<file path="src/rtl/wr_side_level_ctrl.sv">
// wr_side_level_ctrl: write-domain pointer, read-pointer synchroniser and fill/flag generation for an async FIFO
module wr_side_level_ctrl #(
   parameter int PTR_WIDTH   = 5,
   parameter int SYNC_STAGES = 2
) (
   input  logic                 wr_clk_i,
   input  logic                 rst_i,
   input  logic                 wr_en_i,
   input  logic [PTR_WIDTH:0]   rptr_gray_async_i,
   input  logic [PTR_WIDTH:0]   af_thresh_i,
   input  logic                 ovf_clr_i,
   input  logic                 wm_clr_i,
   output logic                 wr_push_o,
   output logic [PTR_WIDTH-1:0] waddr_o,
   output logic [PTR_WIDTH:0]   wptr_bin_o,
   output logic [PTR_WIDTH:0]   wptr_gray_o,
   output logic [PTR_WIDTH:0]   wr_cnt_o,
   output logic                 full_o,
   output logic                 almost_full_o,
   output logic                 ovf_o,
   output logic [PTR_WIDTH:0]   wm_o
);
   localparam int W = PTR_WIDTH + 1;
   logic [W-1:0] sync [SYNC_STAGES];
   logic [W-1:0] rg_s, rbin, wbin_n, wgray_n, cnt_n;
   assign rg_s = sync[SYNC_STAGES-1];
   for (genvar g = 0; g < W; g++) begin : g_g2b
      assign rbin[g] = ^(rg_s >> g);
   end
   assign wr_push_o = wr_en_i & ~full_o;
   assign waddr_o   = wptr_bin_o[PTR_WIDTH-1:0];
   assign wbin_n    = wptr_bin_o + W'(wr_push_o);
   assign wgray_n   = wbin_n ^ (wbin_n >> 1);
   assign cnt_n     = wbin_n - rbin;
   always_ff @(posedge wr_clk_i or posedge rst_i) begin
      if (rst_i) begin
         for (int i = 0; i < SYNC_STAGES; i++) sync[i] <= '0;
         wptr_bin_o    <= '0;
         wptr_gray_o   <= '0;
         wr_cnt_o      <= '0;
         full_o        <= 1'b0;
         almost_full_o <= 1'b0;
         ovf_o         <= 1'b0;
         wm_o          <= '0;
      end else begin
         sync[0] <= rptr_gray_async_i;
         for (int i = 1; i < SYNC_STAGES; i++) sync[i] <= sync[i-1];
         wptr_bin_o    <= wbin_n;
         wptr_gray_o   <= wgray_n;
         wr_cnt_o      <= cnt_n;
         full_o        <= wgray_n == {~rg_s[W-1:W-2], rg_s[W-3:0]};
         almost_full_o <= (af_thresh_i != '0) && (cnt_n >= af_thresh_i);
         // a blocked write outranks a same-cycle clear so no overflow is lost
         ovf_o         <= (wr_en_i & full_o) | (ovf_o & ~ovf_clr_i);
         wm_o          <= (wm_clr_i || cnt_n > wm_o) ? cnt_n : wm_o;
      end
   end
endmodule

</file>
<file path="config.mk">
export PLATFORM = ihp-sg13g2
export DESIGN_NAME = wr_side_level_ctrl
export DESIGN_NICKNAME = d
export VERILOG_FILES = /design/src/rtl/wr_side_level_ctrl.sv
export SDC_FILE = /design/constraint.sdc
export NUM_CORES = 1
export LEC_CHECK = 0
export ABC_AREA = 1
export BUFFER_PORTS_ARGS = -buffer_cell sg13g2_buf_2
export CORE_MARGIN = 18
export CORE_UTILIZATION = 45
export DETAILED_ROUTE_END_ITERATION = 12
export PLACE_DENSITY = 0.78
export SLEW_MARGIN = 20
export SYNTH_ARGS = -nofsm -noshare
export SYNTH_HDL_FRONTEND = slang
export SYNTH_SLANG_ARGS = --single-unit
</file>
<file path="constraint.sdc">
create_clock -name wr_clk_i -period 1.8 [get_ports wr_clk_i]
set_input_delay 0.09 -clock wr_clk_i [delete_from_list [all_inputs] [get_ports wr_clk_i]]
set_output_delay 0.09 -clock wr_clk_i [all_outputs]
set_load 0.1 [all_outputs]
</file>
; ---- Yosys cells after proc, flatten, opt, wreduce, memory -nomap -nowiden
; Index checks and enable logic that the tools add are counted.
[op_classes]
reduce_logical = 9
n_bitwise = 8
n_addsub = 2
n_shift = 0
mul = 0
muxes = 0
eq_ne = 1
div_mod_pow = 0
n_lt_le_gt_ge = 2
[ops]
columns = operator, n
row1 = $reduce_xor 6->1, 6
row2 = $add 6x1->6, 1
row3 = $eq 6x6->1, 1
row4 = $ge 6x6->1, 1
row5 = $gt 6x6->1, 1
row6 = $reduce_bool 6->1, 1
row7 = $sub 6x6->6, 1
row8 = $xor 6x5->6, 1
row9 = $and 1x1->1, 3
row10 = $not 1->1, 2
row11 = $not 2->2, 1
row12 = $logic_and 1x1->1, 1
row13 = $logic_or 1x1->1, 1
row14 = $or 1x1->1, 1
[totals]
n_memories = 0
in_bits = 17
mem_bits_rw = 0
output_inout_bits = 33
reg_bits = 39
elab_cells = 31
latch_bits = 0
mem_bits_ro = 0

; ---- Depth between registers and ports, before layout
; Gate-level depths: netlist of run 1.
[depth]
ltp_word = 6
depth_mapped = 26
mapped_depth_nobuf = 26

; ---- Worst setup path before layout of run 1
; Ideal clock, no wire load.
[synth_path]
path_kind = reg-to-reg
startpoint = register full_o
endpoint = register wm_o[1]
stages_incl_launch_ff = 21
arrival_time_ps = 2246
setup_ps = 121
synth_period_minus_slack_ps = 2367
path_buffers = 0
required_time_ps = 1679
setup_slack_ps = -567
path_cell_list = dfrbpq_1 > nor2b_2 > nand2_2 > xnor2_1 > nand3_1 > nand2_2 > inv_2 > nand2_2 > nand2_1 > nand2_2 > nand2_2 > nand2_2 > nand2_2 > nand2_2 > nand2_1 > nand2_2 > nand2_2 > a21oi_2 > nand2_2 > nand2_1 > nand2_1
[synth_via]
elab_chain_cells = 6
[synth_lines]
columns = element, line
row1 = from (decl), 18  ; output logic full_o,
row2 = from (signal assigned), 51  ; full_o <= wgray_n == {~rg_s[W-1:W-2], rg_s[W-3:0]};
row3 = $not 1->1, 30  ; assign wr_push_o = wr_en_i & ~full_o;
row4 = $and 1x1->1, 30
row5 = named net wr_push_o, 13  ; output logic wr_push_o,
row6 = $add 6x1->6, 32  ; assign wbin_n = wptr_bin_o + W'(wr_push_o);
row7 = named net wbin_n[1], 25  ; logic [W-1:0] rg_s, rbin, wbin_n, wgray_n, cnt_n;
row8 = $sub 6x6->6, 34  ; assign cnt_n = wbin_n - rbin;
row9 = named net cnt_n[5], 25
row10 = $gt 6x6->1, 55  ; wm_o <= (wm_clr_i || cnt_n > wm_o) ? cnt_n : wm_o;
row11 = $logic_or 1x1->1, 55
row12 = to (signal assigned), 55
row13 = to (decl), 21  ; output logic [PTR_WIDTH:0] wm_o
; The timed path passes the listed nets, and every way through them passes these cells.
; A chain may end at the register's enable or synchronous reset.

; ---- Final worst setup path of run 1
[layout_path]
startpoint = register sync, in the netlist rg_s[5]
endpoint = register wm_o[4]
[layout_via]
elab_chain_cells = 4
word_cells_on_any_way = 9
cone_classes = add/sub (1) / order compare (1) / reduce/logical (7)
[layout_lines]
columns = element, line
row1 = from (decl), 24  ; logic [W-1:0] sync [SYNC_STAGES];
row2 = $reduce_xor 6->1, 28  ; assign rbin[g] = ^(rg_s >> g);
row3 = $sub 6x6->6 (*), 34
row4 = $gt 6x6->1, 55
row5 = $logic_or 1x1->1, 55
; Mark *: on every way between the ends. The rest lies on a longest branch, timed or not.

==> results by group, run 1 <==
Power and ir drop
  – Pint: 2550 µW
  – Switching power total: 2390 µW
  – Sequential share of power: 34.0%
  – Pwr/cell area: 1110 nW/µm²
  – Clock power share: 8.4%
  – Sw frac: 48.4%
  – Overall power: 4940 µW
  – Leak: 0.200 µW
  – Combinational share of power: 57.6%
  – Max VDD drop: 7.52 mV

Drt
  – DR DRC count: 0
  – Final ANT Viol Nets: 0
  – DR iter-0 viols: 122
  – Detailed Route WL: 6.09 mm
  – Drt first pass iters: 4
  – Metal3 wire len: 2.29 mm
  – DR vias: 1598
  – DRT Metal2 WL: 3.62 mm
  – WL Metal4: 181 µm
  – Vias per cell: 5.01
  – Routed len/inst: 19.1 µm

STA
  – Slew of the pin with the lowest slew margin: 220 ps
  – RSZ-0062 raised after global routing: yes
  – Hold Vio Cnt, Final: 0
  – Clock skew: 9.95 ps
  – Setup ws final: -127 ps
  – Setup TNS: -649 ps
  – Worst relative slew slack: 91.2%
  – Fmax achieved: 519 MHz
  – Final setup viols: 6
  – Final Max Slew Viols: 0
  – Final Critical Period: 1930 ps
  – Final period util: 107%
  – Max-fanout violation count: 0

Setup path
  – Crit Reg-Reg Endpoint: wm_o[4]$_DFFE_PP0P_
  – WP data arrival: 2040 ps
  – FF-to-FF path depth: 23
  – Data required, critical path: 1910 ps
  – Launching point of the worst reg2reg path: rg_s[5]$_DFF_PP0_
  – Crit path max fanout: 6
  – CP startpoint kind: flip-flop
  – WS Path Type: flip-flop to flip-flop
  – Reg-to-reg setup timing slack: -130 ps
  – Kind of end point of the critical path: flip-flop

Global routing
  – First-pass GRT wire length: 9.56 mm
  – Vias in the first global route: 1556
  – Gr ovfl total: 0
  – Initial antenna violation count: 0
  – Largest net degree at the start of global routing: 9
  – GRT Total Usage: 5.88%

Logic synthesis
  – Mapped Cells: 208
  – Yosys Warn Count: 1
  – Number of register bits inferred by synthesis: 38
  – Most frequent cell after synthesis: nand2_1
  – Synth cell types: 23
  – Synth Net Count: 225
  – Post-synthesis sequential area ratio: 55.5%
  – Syn_area_per_cell: 16.1 µm²
  – Synthesized area: 3350 µm²
  – Synth Flop Type: dfrbpq_1
  – Post-synth top cells: 39 x nand2_1, 38 x dfrbpq_1, 27 x inv_1, 24 x nand3_1, 19 x nand2_2
  – Synth top area share: 55.5%
  – Leading area contributor after synthesis: dfrbpq_1
  – Top cells by area, synth: dfrbpq_1 55%, nand2_1 8.4%, nand3_1 6.5%

Floorplan
  – Die Span X: 122 µm
  – Die Span Y: 122 µm
  – IO Pins: 50
  – Die Area: 15000 µm²
  – Tapcell count: 0
  – Row count: 22
  – Initial core utilization: 47.0%
  – Area of the core: 7150 µm²

Placement
  – Total placed cells including tap cells: 266
  – Port Buffers: 49
  – Routability Congestion: 0.470
  – Post-Place Worst Slack: -61.2 ps
  – HPWL after DPL: 4.31 mm

Final layout
  – Antenna Cells: 0
  – Area grow syn2layout: 32.6%
  – Share of cells above drive strength 1: 32.9%
  – Post-route non-filler standard cell count: 319
  – Final nets: 331
  – Fillers: 363

Clock network
  – Clk buf depth: 2
  – Htree depth: 3
  – Sink Count: 38
  – Root buf cell: buf_4
  – Worst-path clk slew: 40 ps
  – Inserted Clock Buffers: 9
  – CTS tree: built
  – Clock Latency Late Sink: 230 ps

Job
  – Max Cap Viol: 0

Hold path
  – Worst hold path cell count: 3
  – Hold Startpoint: wr_en_i
  – Hold WC Path Type: primary input to flip-flop
  – Hold Path Sink: ovf_o$_DFF_PP0_

Status
  – Failing checks: negative setup slack
  – Status: complete, but fails checks
[power by group through the flow]
| stage | Sequential [µW] | Combinational, µW | Clock [µW] |
|---|---|---|---|
| global placement | 1690 | 2580 | 0 |
| CTS | 1680 | 2730 | 427 |
| finish | 1680 | 2850 | 415 |
| floorplan | 2610 | 1180 | 0 |
| detailed placement | 1690 | 2590 | 0 |
| global route | 1700 | 3040 | 465 |
[registers in the layout (all words and copies together), names as in the netlist]
| signal | cells |
|---|---|
| rg_s | 6 |
| wptr_gray_o | 5 |
| wm_o | 6 |
| full_o | 1 |
| wr_cnt_o | 6 |
| sync | 6 |
| almost_full_o | 1 |
| ovf_o | 1 |
| wptr_bin_o | 6 |
[how the worst max path moves through the flow]
stage                 startpoint                   to  slack (ps)  cells past startpoint
2_1_floorplan   full_o$_DFF_PP0_  wm_o[1]$_DFFE_PP0P_        -380                     20
3_3_place_gp   rg_s[5]$_DFF_PP0_  wm_o[4]$_DFFE_PP0P_        -0.9                     24
3_5_place_dp   rg_s[5]$_DFF_PP0_  wm_o[4]$_DFFE_PP0P_         -60                     23
4_1_cts        rg_s[4]$_DFF_PP0_  wm_o[4]$_DFFE_PP0P_         -20                     23
5_1_grt        rg_s[5]$_DFF_PP0_  wm_o[4]$_DFFE_PP0P_        -270                     22
6_report       rg_s[5]$_DFF_PP0_  wm_o[4]$_DFFE_PP0P_        -130                     23
[cell usage in the layout, fill, tap and decap left out, drive strengths merged]
cell type and n:
xor2 2, nand2 58, dlygate4sd3 8, a21oi 7, inv 32, buf 107, nor2b 1, xnor2 14
or2 1, dfrbpq 38, nor4 1, o21ai 8, nand2b 3, nor2 10, nand3b 2, and2 1
nor3 2, nand3 24
[metal layers]
layer / GRT usage, % / share of wire [%] / vias up
Metal3: 8.12 / 38 / 32
Metal2: 16.4 / 59 / 671
Metal5: 0 / 0 / -
Metal1: - / - / 895
Metal4: 0 / 3.0 / 0
[final cells by class]
type	count	area [µm²]	share of cell area (%)
clock buffer	14	167	3.75
multi-input combinational	134	1330	29.8
timing repair buffer	101	900	20.2
clock inverter	2	10.9	0.245
sequential	38	1870	42.0
inverter	30	176	3.96
[worst max-delay path, stage by stage, from the launching register on]
cell and delay [ps]:
dfrbpq_2 200, inv_2 30, nand2_2 50, nand2_2 70, nand2_2 50, nand3b_1 110, nand3_1 120, nand2_2 100
nand2_2 40, nand3_1 130, nand2_2 60, nand2_2 50, nand2_2 50, nand2_2 50, nand2_2 50, nand2_2 50
nand2_2 60, buf_1 90, nand3_1 70, a21oi_1 100, nand2_2 100, nand2_2 100, nand2_2 70, nand2_2 30
[timing repair]
item / in CTS / in global routing
endpoints found under the setup margin: 5 / 8
gates resized for setup: 7 / 9
setup buffers: 23 / 8
hold buffers: 8 / 0
pin swaps: 10 / 14
endpoints found under the hold margin: 8 / 0
[stage by stage]
stage | area [µm²] | util, % | hold WS [ps]
2_1_floorplan | 3360 | - | 122
5_1_grt | 4450 | 62.2 | 19.4
3_3_place_gp | 3880 | 54.2 | 181
3_5_place_dp | 3880 | 54.2 | 181
6_report | 4450 | 62.2 | 36.8
4_1_cts | 4370 | 61.2 | 20.2
[cells by family after synthesis]
kind of cell | Yosys count | share of synthesized area, %
simple gates | 103 | 26.9
flops | 38 | 55.5
xor+xnor | 16 | 6.92
compound gates | 15 | 4.22
buf+inv | 36 | 6.44
No activity file was read; power rests on OpenSTA's default activity.
==> inputs of run 2 (changes only) <==
RECOVER_POWER = 100   (was unset)
==> run 2 against run 1 <==
Effect of this change:
- the flow still finishes with violations (negative setup slack)
- first-iteration DRC count increased by 9.8%
- non-clock buffer count unchanged
- clock power about the same
- utilization decreased by 0.86 points
- critical path depth unchanged
==> results by group, run 2 (synthesis results as in run 1) <==
Status
  – Status: complete, but fails checks
  – Failing checks: negative setup slack

Drt
  – Routed len/inst: 18.9 µm (-1.1%)
  – Vias per cell: 4.99 (-0.31%)
  – Final ANT Viol Nets: 0 (unchanged)
  – Drt first pass iters: 4 (unchanged)
  – DR DRC count: 0 (unchanged)
  – DR iter-0 viols: 134 (+9.8%)
  – DR vias: 1593 (-0.31%)
  – Detailed Route WL: 6.03 mm (-1.1%)

STA
  – Hold Vio Cnt, Final: 0 (unchanged)
  – Final setup viols: 6 (unchanged)
  – Final period util: 107% (-0.47 points)
  – Slew of the pin with the lowest slew margin: 431 ps (+211 ps)
  – Setup TNS: -610 ps (+38.9 ps)
  – Final Max Slew Viols: 0 (unchanged)
  – Fmax achieved: 521 MHz (+0.44%)
  – Clock skew: 10.5 ps (+0.512 ps)
  – WHS: 36.4 ps (-0.397 ps)
  – Final Critical Period: 1920 ps (-8.49 ps)
  – RSZ-0062 raised after global routing: yes
  – Worst relative slew slack: 82.8% (-8.4 points)
  – Setup ws final: -118 ps (+8.49 ps)
  – Max-fanout violation count: 0 (unchanged)

Clock network
  – Sink Count: 38 (unchanged)
  – Inserted Clock Buffers: 9 (unchanged)
  – CTS tree: built
  – Clk buf depth: 2 (unchanged)
  – Htree depth: 3 (unchanged)
  – Worst-path clk slew: 40 ps (about the same)
  – Root buf cell: buf_4
  – Clock Latency Late Sink: 230 ps (about the same)

Hold path
  – Hold Path Sink: ovf_o$_DFF_PP0_
  – Worst hold path cell count: 3 (unchanged)
  – Hold Startpoint: wr_en_i
  – Hold WC Path Type: primary input to flip-flop

Final layout
  – Most frequent cells in the layout: 79 x buf_1, 36 x dfrbpq_1, 29 x nand2_2, 29 x nand2_1, 27 x inv_1
  – Post-layout util: 61.4% (-0.86 points)
  – Area grow syn2layout: 30.7%
  – Register area: 1870 µm² (about the same)
  – Post-route non-filler standard cell count: 319 (unchanged)
  – Commonest non-fill, non-tap cell in the layout: buf_1
  – Antenna Cells: 0 (unchanged)
  – Final nets: 331 (unchanged)
  – Multi-input logic area: 1330 µm² (unchanged)
  – Share of cells above drive strength 1: 22.3% (-11 points)
  – Fillers: 374 (+3.0%)

Power and ir drop
  – Pwr/cell area: 1110 nW/µm² (-0.35%)
  – Max VDD drop: 8.72 mV (+16%)
  – Leak: 0.200 µW (+0.16%)

Setup path
  – WS Path Type: flip-flop to flip-flop
  – Worst Path Buf+Inv: 2 (unchanged)
  – Reg-to-reg setup timing slack: -120 ps (about the same)
  – Worst Setup SP: rg_s[5]$_DFF_PP0_
  – Cell Chain, Critical Path: inv_2 > nand2_2 > nand2_2 > nand2_2 > nand3b_1 > nand3_1 > nand2_2 > nand2_2 > nand3_1 > nand2_2 > nand2_2 > nand2_2 > nand2_2 > nand2_2 > nand2_2 > nand2_2 > buf_1 > nand3_1 > a21oi_1 > nand2_2 > nand2_2 > nand2_2 > nand2_2
  – CP startpoint kind: flip-flop
  – Most frequent CP cell: nand2_2
  – Crit path largest cell delay: 200 ps (about the same)
  – Slowest cell on crit path: dfrbpq_2
  – WP data arrival: 2030 ps (about the same)
  – Launching point of the worst reg2reg path: rg_s[5]$_DFF_PP0_
  – Data required, critical path: 1910 ps (about the same)
  – Crit path max fanout: 6 (unchanged)
  – Crit Reg-Reg Endpoint: wm_o[4]$_DFFE_PP0P_
  – Top Family by Delay on Critical Path: simple AND/OR/NAND/NOR gates
  – Kind of end point of the critical path: flip-flop
  – FF-to-FF path depth: 23 (unchanged)

Placement
  – HPWL after DPL: 4.31 mm (unchanged)
  – Routability Congestion: 0.470 (unchanged)
  – Total placed cells including tap cells: 266 (unchanged)
  – Post-Place Worst Slack: -61.2 ps (unchanged)
  – Port Buffers: 49 (unchanged)

Global routing
  – Initial antenna violation count: 0 (unchanged)
  – Gr ovfl total: 0 (unchanged)
  – GRT Total Usage: 5.88% (unchanged)
  – First-pass GRT wire length: 9.56 mm (unchanged)
  – Largest net degree at the start of global routing: 9 (unchanged)
  – Vias in the first global route: 1556 (unchanged)

Floorplan
  – Row count: 22 (unchanged)
  – IO Pins: 50 (unchanged)
  – Tapcell count: 0 (unchanged)
  – Area of the core: 7150 µm² (unchanged)
  – Die Area: 15000 µm² (unchanged)
  – Die Span Y: 122 µm (unchanged)
  – Initial core utilization: 47.0% (unchanged)
  – Die Span X: 122 µm (unchanged)

Job
  – Max Cap Viol: 0 (unchanged)
[run 2: cell types whose count changed in the layout (fill, tap and decap cells not counted)]
cell	delta
dfrbpq_2	-1
buf_1	+33
dfrbpq_1	+1
buf_2	-33
[run 2: area by class of cell]
cell class / instances / share of cell area [%]
timing repair buffer: 101 / 19.2
clock buffer: 14 / 3.81
clock inverter: 2 / 0.248
sequential: 38 / 42.5
inverter: 30 / 4.01
multi-input combinational: 134 / 30.2
[run 2: tightest hold or removal path, delay by kind of cell]
family,cells,cell delay (ps)
buffers and inverters,1,60
AND/OR/NAND/NOR,1,40
AO/OA/AOI/OAI,1,40
[run 2: per-stage QoR]
stage                     total power [µW]  instance area, µm²
after floorplan                       3790                3360
after global placement                4260                3880
after detailed placement              4280                3880
after CTS                             4840                4370
after global routing                  5130                4390
final                                 4850                4390
[run 2: timing repair]
action	in CTS	in global routing
hold endpoints to repair	8	0
setup buffers	23	8
endpoints found under the setup margin	5	8
hold buffers	8	0
gates resized for setup	7	9
pin swaps	10	14
[run 2: worst max path at each step]
| stage | end | slack [ps] | cells past startpoint |
|---|---|---|---|
| 2_1_floorplan | wm_o[1]$_DFFE_PP0P_ | -380 | 20 |
| 3_3_place_gp | wm_o[4]$_DFFE_PP0P_ | -0.9 | 24 |
| 3_5_place_dp | wm_o[4]$_DFFE_PP0P_ | -60 | 23 |
| 4_1_cts | wm_o[4]$_DFFE_PP0P_ | -20 | 23 |
| 5_1_grt | wm_o[4]$_DFFE_PP0P_ | -270 | 22 |
| 6_report | wm_o[4]$_DFFE_PP0P_ | -120 | 23 |
[run 2: where the power goes]
| part | internal, µW | switching, µW |
|---|---|---|
| clock | 218 | 198 |
| combinational | 687 | 2080 |
| sequential | 1570 | 101 |
| total | 2470 | 2380 |
[run 2: per-layer routing]
metal   track usage, %  routed length (µm)
Metal2            16.4                3560
Metal3            8.12                2280
Metal4               0                 186
Metal5               0                   0
==> inputs of run 3 (changes only) <==
--- a/config.mk
+++ b/config.mk
@@ -6,10 +6,10 @@
 export NUM_CORES = 1
 export LEC_CHECK = 0
-export ABC_AREA = 1
+export ABC_AREA = 0
 export BUFFER_PORTS_ARGS = -buffer_cell sg13g2_buf_2
 export CORE_MARGIN = 18
 export CORE_UTILIZATION = 45
 export DETAILED_ROUTE_END_ITERATION = 12
-export PLACE_DENSITY = 0.78
+export PLACE_DENSITY = 0.74
 export RECOVER_POWER = 100
 export SLEW_MARGIN = 20
==> constraint.sdc (replaced) <==
create_clock -name wr_clk_i -period 1.8 [get_ports wr_clk_i]
set_input_delay 0.27 -clock wr_clk_i [delete_from_list [all_inputs] [get_ports wr_clk_i]]
set_output_delay 0.27 -clock wr_clk_i [all_outputs]
set_load 0.1 [all_outputs]
==> run 3 against run 2 <==
Effect of this change:
- the flow still finishes with violations (negative setup slack)
- count of clock-buffer cells in the layout unchanged
- clock power increased by 4%
- die area increased by 35%
- routed wire length increased by 96%
- sequential power increased by 3%
==> results by group, run 3 <==
Status
  – Status: complete, but fails checks
  – Failing checks: negative setup slack

Setup path
  – WP data arrival: 2200 ps (+170 ps)
  – Crit path max fanout: 8 (+2)
  – Kind of end point of the critical path: flip-flop
  – CP startpoint kind: flip-flop
  – Data required, critical path: 1900 ps (about the same)
  – WS Path Type: flip-flop to flip-flop

Final layout
  – Share of cells above drive strength 1: 15.8% (-6.4 points)
  – Most frequent cells in the layout: 150 x buf_1, 42 x buf_2, 31 x o21ai_1, 31 x dfrbpq_1, 27 x xnor2_1
  – Area grow syn2layout: 28.9%
  – Post-route non-filler standard cell count: 531 (+66%)
  – Final nets: 543 (+64%)
  – Post-layout util: 60.5% (-0.90 points)
  – Commonest non-fill, non-tap cell in the layout: buf_1
  – Antenna Cells: 0 (unchanged)

Drt
  – DR vias: 3225 (+100%)
  – Detailed Route WL: 11.8 mm (+96%)
  – DR DRC count: 0 (unchanged)
  – Routed len/inst: 22.3 µm (+18%)
  – Final ANT Viol Nets: 0 (unchanged)
  – Vias per cell: 6.07 (+22%)
  – DR iter-0 viols: 254 (+90%)
  – Drt first pass iters: 5 (+1)

Logic synthesis
  – Syn_area_per_cell: 14.5 µm² (-9.9%)
  – Compound-gate portion of the synthesized area: 17.9% (+14 points)
  – Mux cell area share after synthesis: 2.51% (+2.5 points)
  – Largest family of logic cells by synthesized area: simple AND/OR/NAND/NOR gates
  – Simple-Gate Fraction of Synth Area: 24.2% (-2.7 points)
  – Mapped Cells: 348 (+67%)
  – Synth Flop Type: dfrbpq_1
  – Number of register bits inferred by synthesis: 38 (unchanged)
  – Synth top area share: 36.8% (-19 points)
  – Top cells by area, synth: dfrbpq_1 37%, xnor2_1 7.8%, o21ai_1 5.6%
  – Leading area contributor after synthesis: dfrbpq_1
  – Synthesized area: 5060 µm² (+51%)
  – Synth Net Count: 365 (+62%)
  – Xor/xnor share of the synthesized area: 9.76% (+2.8 points)
  – Post-synth top cells: 38 x dfrbpq_1, 31 x o21ai_1, 27 x xnor2_1, 26 x nand2_1, 24 x inv_1
  – Most frequent cell after synthesis: dfrbpq_1
  – Synth cell types: 36 (+57%)
  – Yosys Warn Count: 1 (unchanged)
  – Post-synthesis sequential area ratio: 36.8% (-19 points)

STA
  – Clock skew: 12.0 ps (+1.53 ps)
  – Slew of the pin with the lowest slew margin: 433 ps (+2.66 ps)
  – Setup ws final: -302 ps (-183 ps)
  – Max-fanout violation count: 0 (unchanged)
  – RSZ-0062 raised after global routing: yes
  – Fmax achieved: 476 MHz (-8.7%)
  – Final setup viols: 8 (+2)
  – Final Max Slew Viols: 0 (unchanged)
  – Final Critical Period: 2100 ps (+183 ps)
  – Worst relative slew slack: 82.7% (-0.11 points)
  – Final period util: 117% (+10 points)
  – Hold Vio Cnt, Final: 0 (unchanged)
  – WHS: 117 ps (+80.4 ps)

Floorplan
  – Area of the core: 10800 µm² (+51%)
  – Die Span X: 142 µm (+16%)
  – Die Area: 20200 µm² (+35%)
  – Tapcell count: 0 (unchanged)
  – IO Pins: 50 (unchanged)
  – Die Span Y: 142 µm (+16%)
  – Initial core utilization: 46.9% (about the same)
  – Row count: 27 (+23%)

Hold path
  – Hold WC Path Type: primary input to flip-flop

Clock network
  – Cts hold-fix bufs: 0 (-8)
  – Htree depth: 3 (unchanged)
  – CTS tree: built
  – Worst-path clk slew: 50 ps (about the same)
  – Root buf cell: buf_4
  – Clock Latency Late Sink: 230 ps (about the same)
  – Clk buf depth: 2 (unchanged)
  – Sink Count: 38 (unchanged)
  – Inserted Clock Buffers: 9 (unchanged)

Placement
  – Routability Congestion: 0.524 (+11%)
  – Post-Place Worst Slack: -433 ps (-371 ps)
  – Port Buffers: 49 (unchanged)
  – Total placed cells including tap cells: 493 (+85%)
  – HPWL after DPL: 9.02 mm (+110%)

Power and ir drop
  – Leak: 0.294 µW (+47%)
  – Max VDD drop: 9.82 mV (+13%)
  – Sequential share of power: 26.4% (-8.0 points)
  – Clock power share: 6.6% (-2.0 points)
  – Switching power total: 3250 µW (+37%)
  – Pint: 3280 µW (+33%)
  – Overall power: 6530 µW (+35%)
  – Sw frac: 49.8% (+0.75 points)
  – Pwr/cell area: 1000 nW/µm² (-9.4%)
  – Combinational share of power: 66.9% (+9.9 points)

Global routing
  – Initial antenna violation count: 0 (unchanged)
  – Vias in the first global route: 3055 (+96%)
  – GRT Total Usage: 8.05% (+2.2 points)
  – Gr ovfl total: 0 (unchanged)
  – First-pass GRT wire length: 18.5 mm (+93%)
  – Largest net degree at the start of global routing: 9 (unchanged)

Job
  – Max Cap Viol: 0 (unchanged)
-- run 3: final timing paths --
| check | start | to | slack (ps) | cells past startpoint |
|---|---|---|---|---|
| max in group asynchronous | rst_i | full_o$_DFF_PP0_ | 910 | 4 |
| worst max register to register | rg_s[4]$_DFF_PP0_ | wm_o[2]$_DFFE_PP0P_ | -300 | 14 |
| worst min register to register | sync[7]$_DFF_PP0_ | rg_s[1]$_DFF_PP0_ | 190 | 0 |
| worst min-delay path | rptr_gray_async_i[0] | sync[6]$_DFF_PP0_ | 120 | 1 |
| min in group asynchronous | rst_i | wm_o[3]$_DFFE_PP0P_ | 380 | 2 |
| worst max-delay path | rg_s[4]$_DFF_PP0_ | wm_o[2]$_DFFE_PP0P_ | -300 | 14 |
-- run 3: worst max-delay path, cell delays in order, from the launching register on --
cell      delay, ps
dfrbpq_2        200
xor2_1          190
buf_8           130
o21ai_1          90
a22oi_1         130
a21o_2          160
buf_2           110
nand2_2          60
a22oi_1          90
nand4_1         140
xnor2_1         160
inv_2            80
a22oi_1         190
nand4_1         170
nand4_1          70
-- run 3: per-stage QoR --
step	area (µm²)	TNS, ps
2_1_floorplan	5130	-1760
3_3_place_gp	6150	-2220
4_1_cts	6430	-1590
5_1_grt	6520	-3130
6_report	6520	-1910
3_5_place_dp	6150	-3100
-- run 3: final cells by class --
type | count | area, µm²
Sequential cell | 38 | 1870
Inverter | 25 | 142
Clock inverter | 2 | 10.9
Clock buffer | 14 | 167
Timing Repair Buffer | 191 | 1530
Fill cell | 631 | 4260
Multi-Input combinational cell | 261 | 2800
-- run 3: metal layers --
layer   track usage (%)  wire length, µm  vias to the layer above
Metal1                -                -                     1611
Metal2             20.4             6080                     1442
Metal3             12.3             4870                      159
Metal4            0.464              830                       13
Metal5                0               68                        -
-- run 3: cell families (layout without fill, tap and decap cells) --
logic type                count (synthesis)  after routing
buffers and inverters                    49            232
DFF                                      38             38
AOI/OAI and AO/OA                        87             87
xor gates and xnor gates                 34             34
muxes                                     7              7
and+or+nand+nor                         133            133
-- run 3: timing repair --
item,CTS,global route
pin swaps,24,37
gates resized for setup,8,20
setup buffers,9,13
setup endpoints to repair,9,10
-- run 3: power groups by stage --
stage	logic, µW	clock network [µW]	registers, µW
floorplan	2140	0	2660
global placement	4080	0	1740
detailed placement	4150	0	1740
CTS	4260	446	1730
global route	4680	484	1750
finish	4370	434	1720
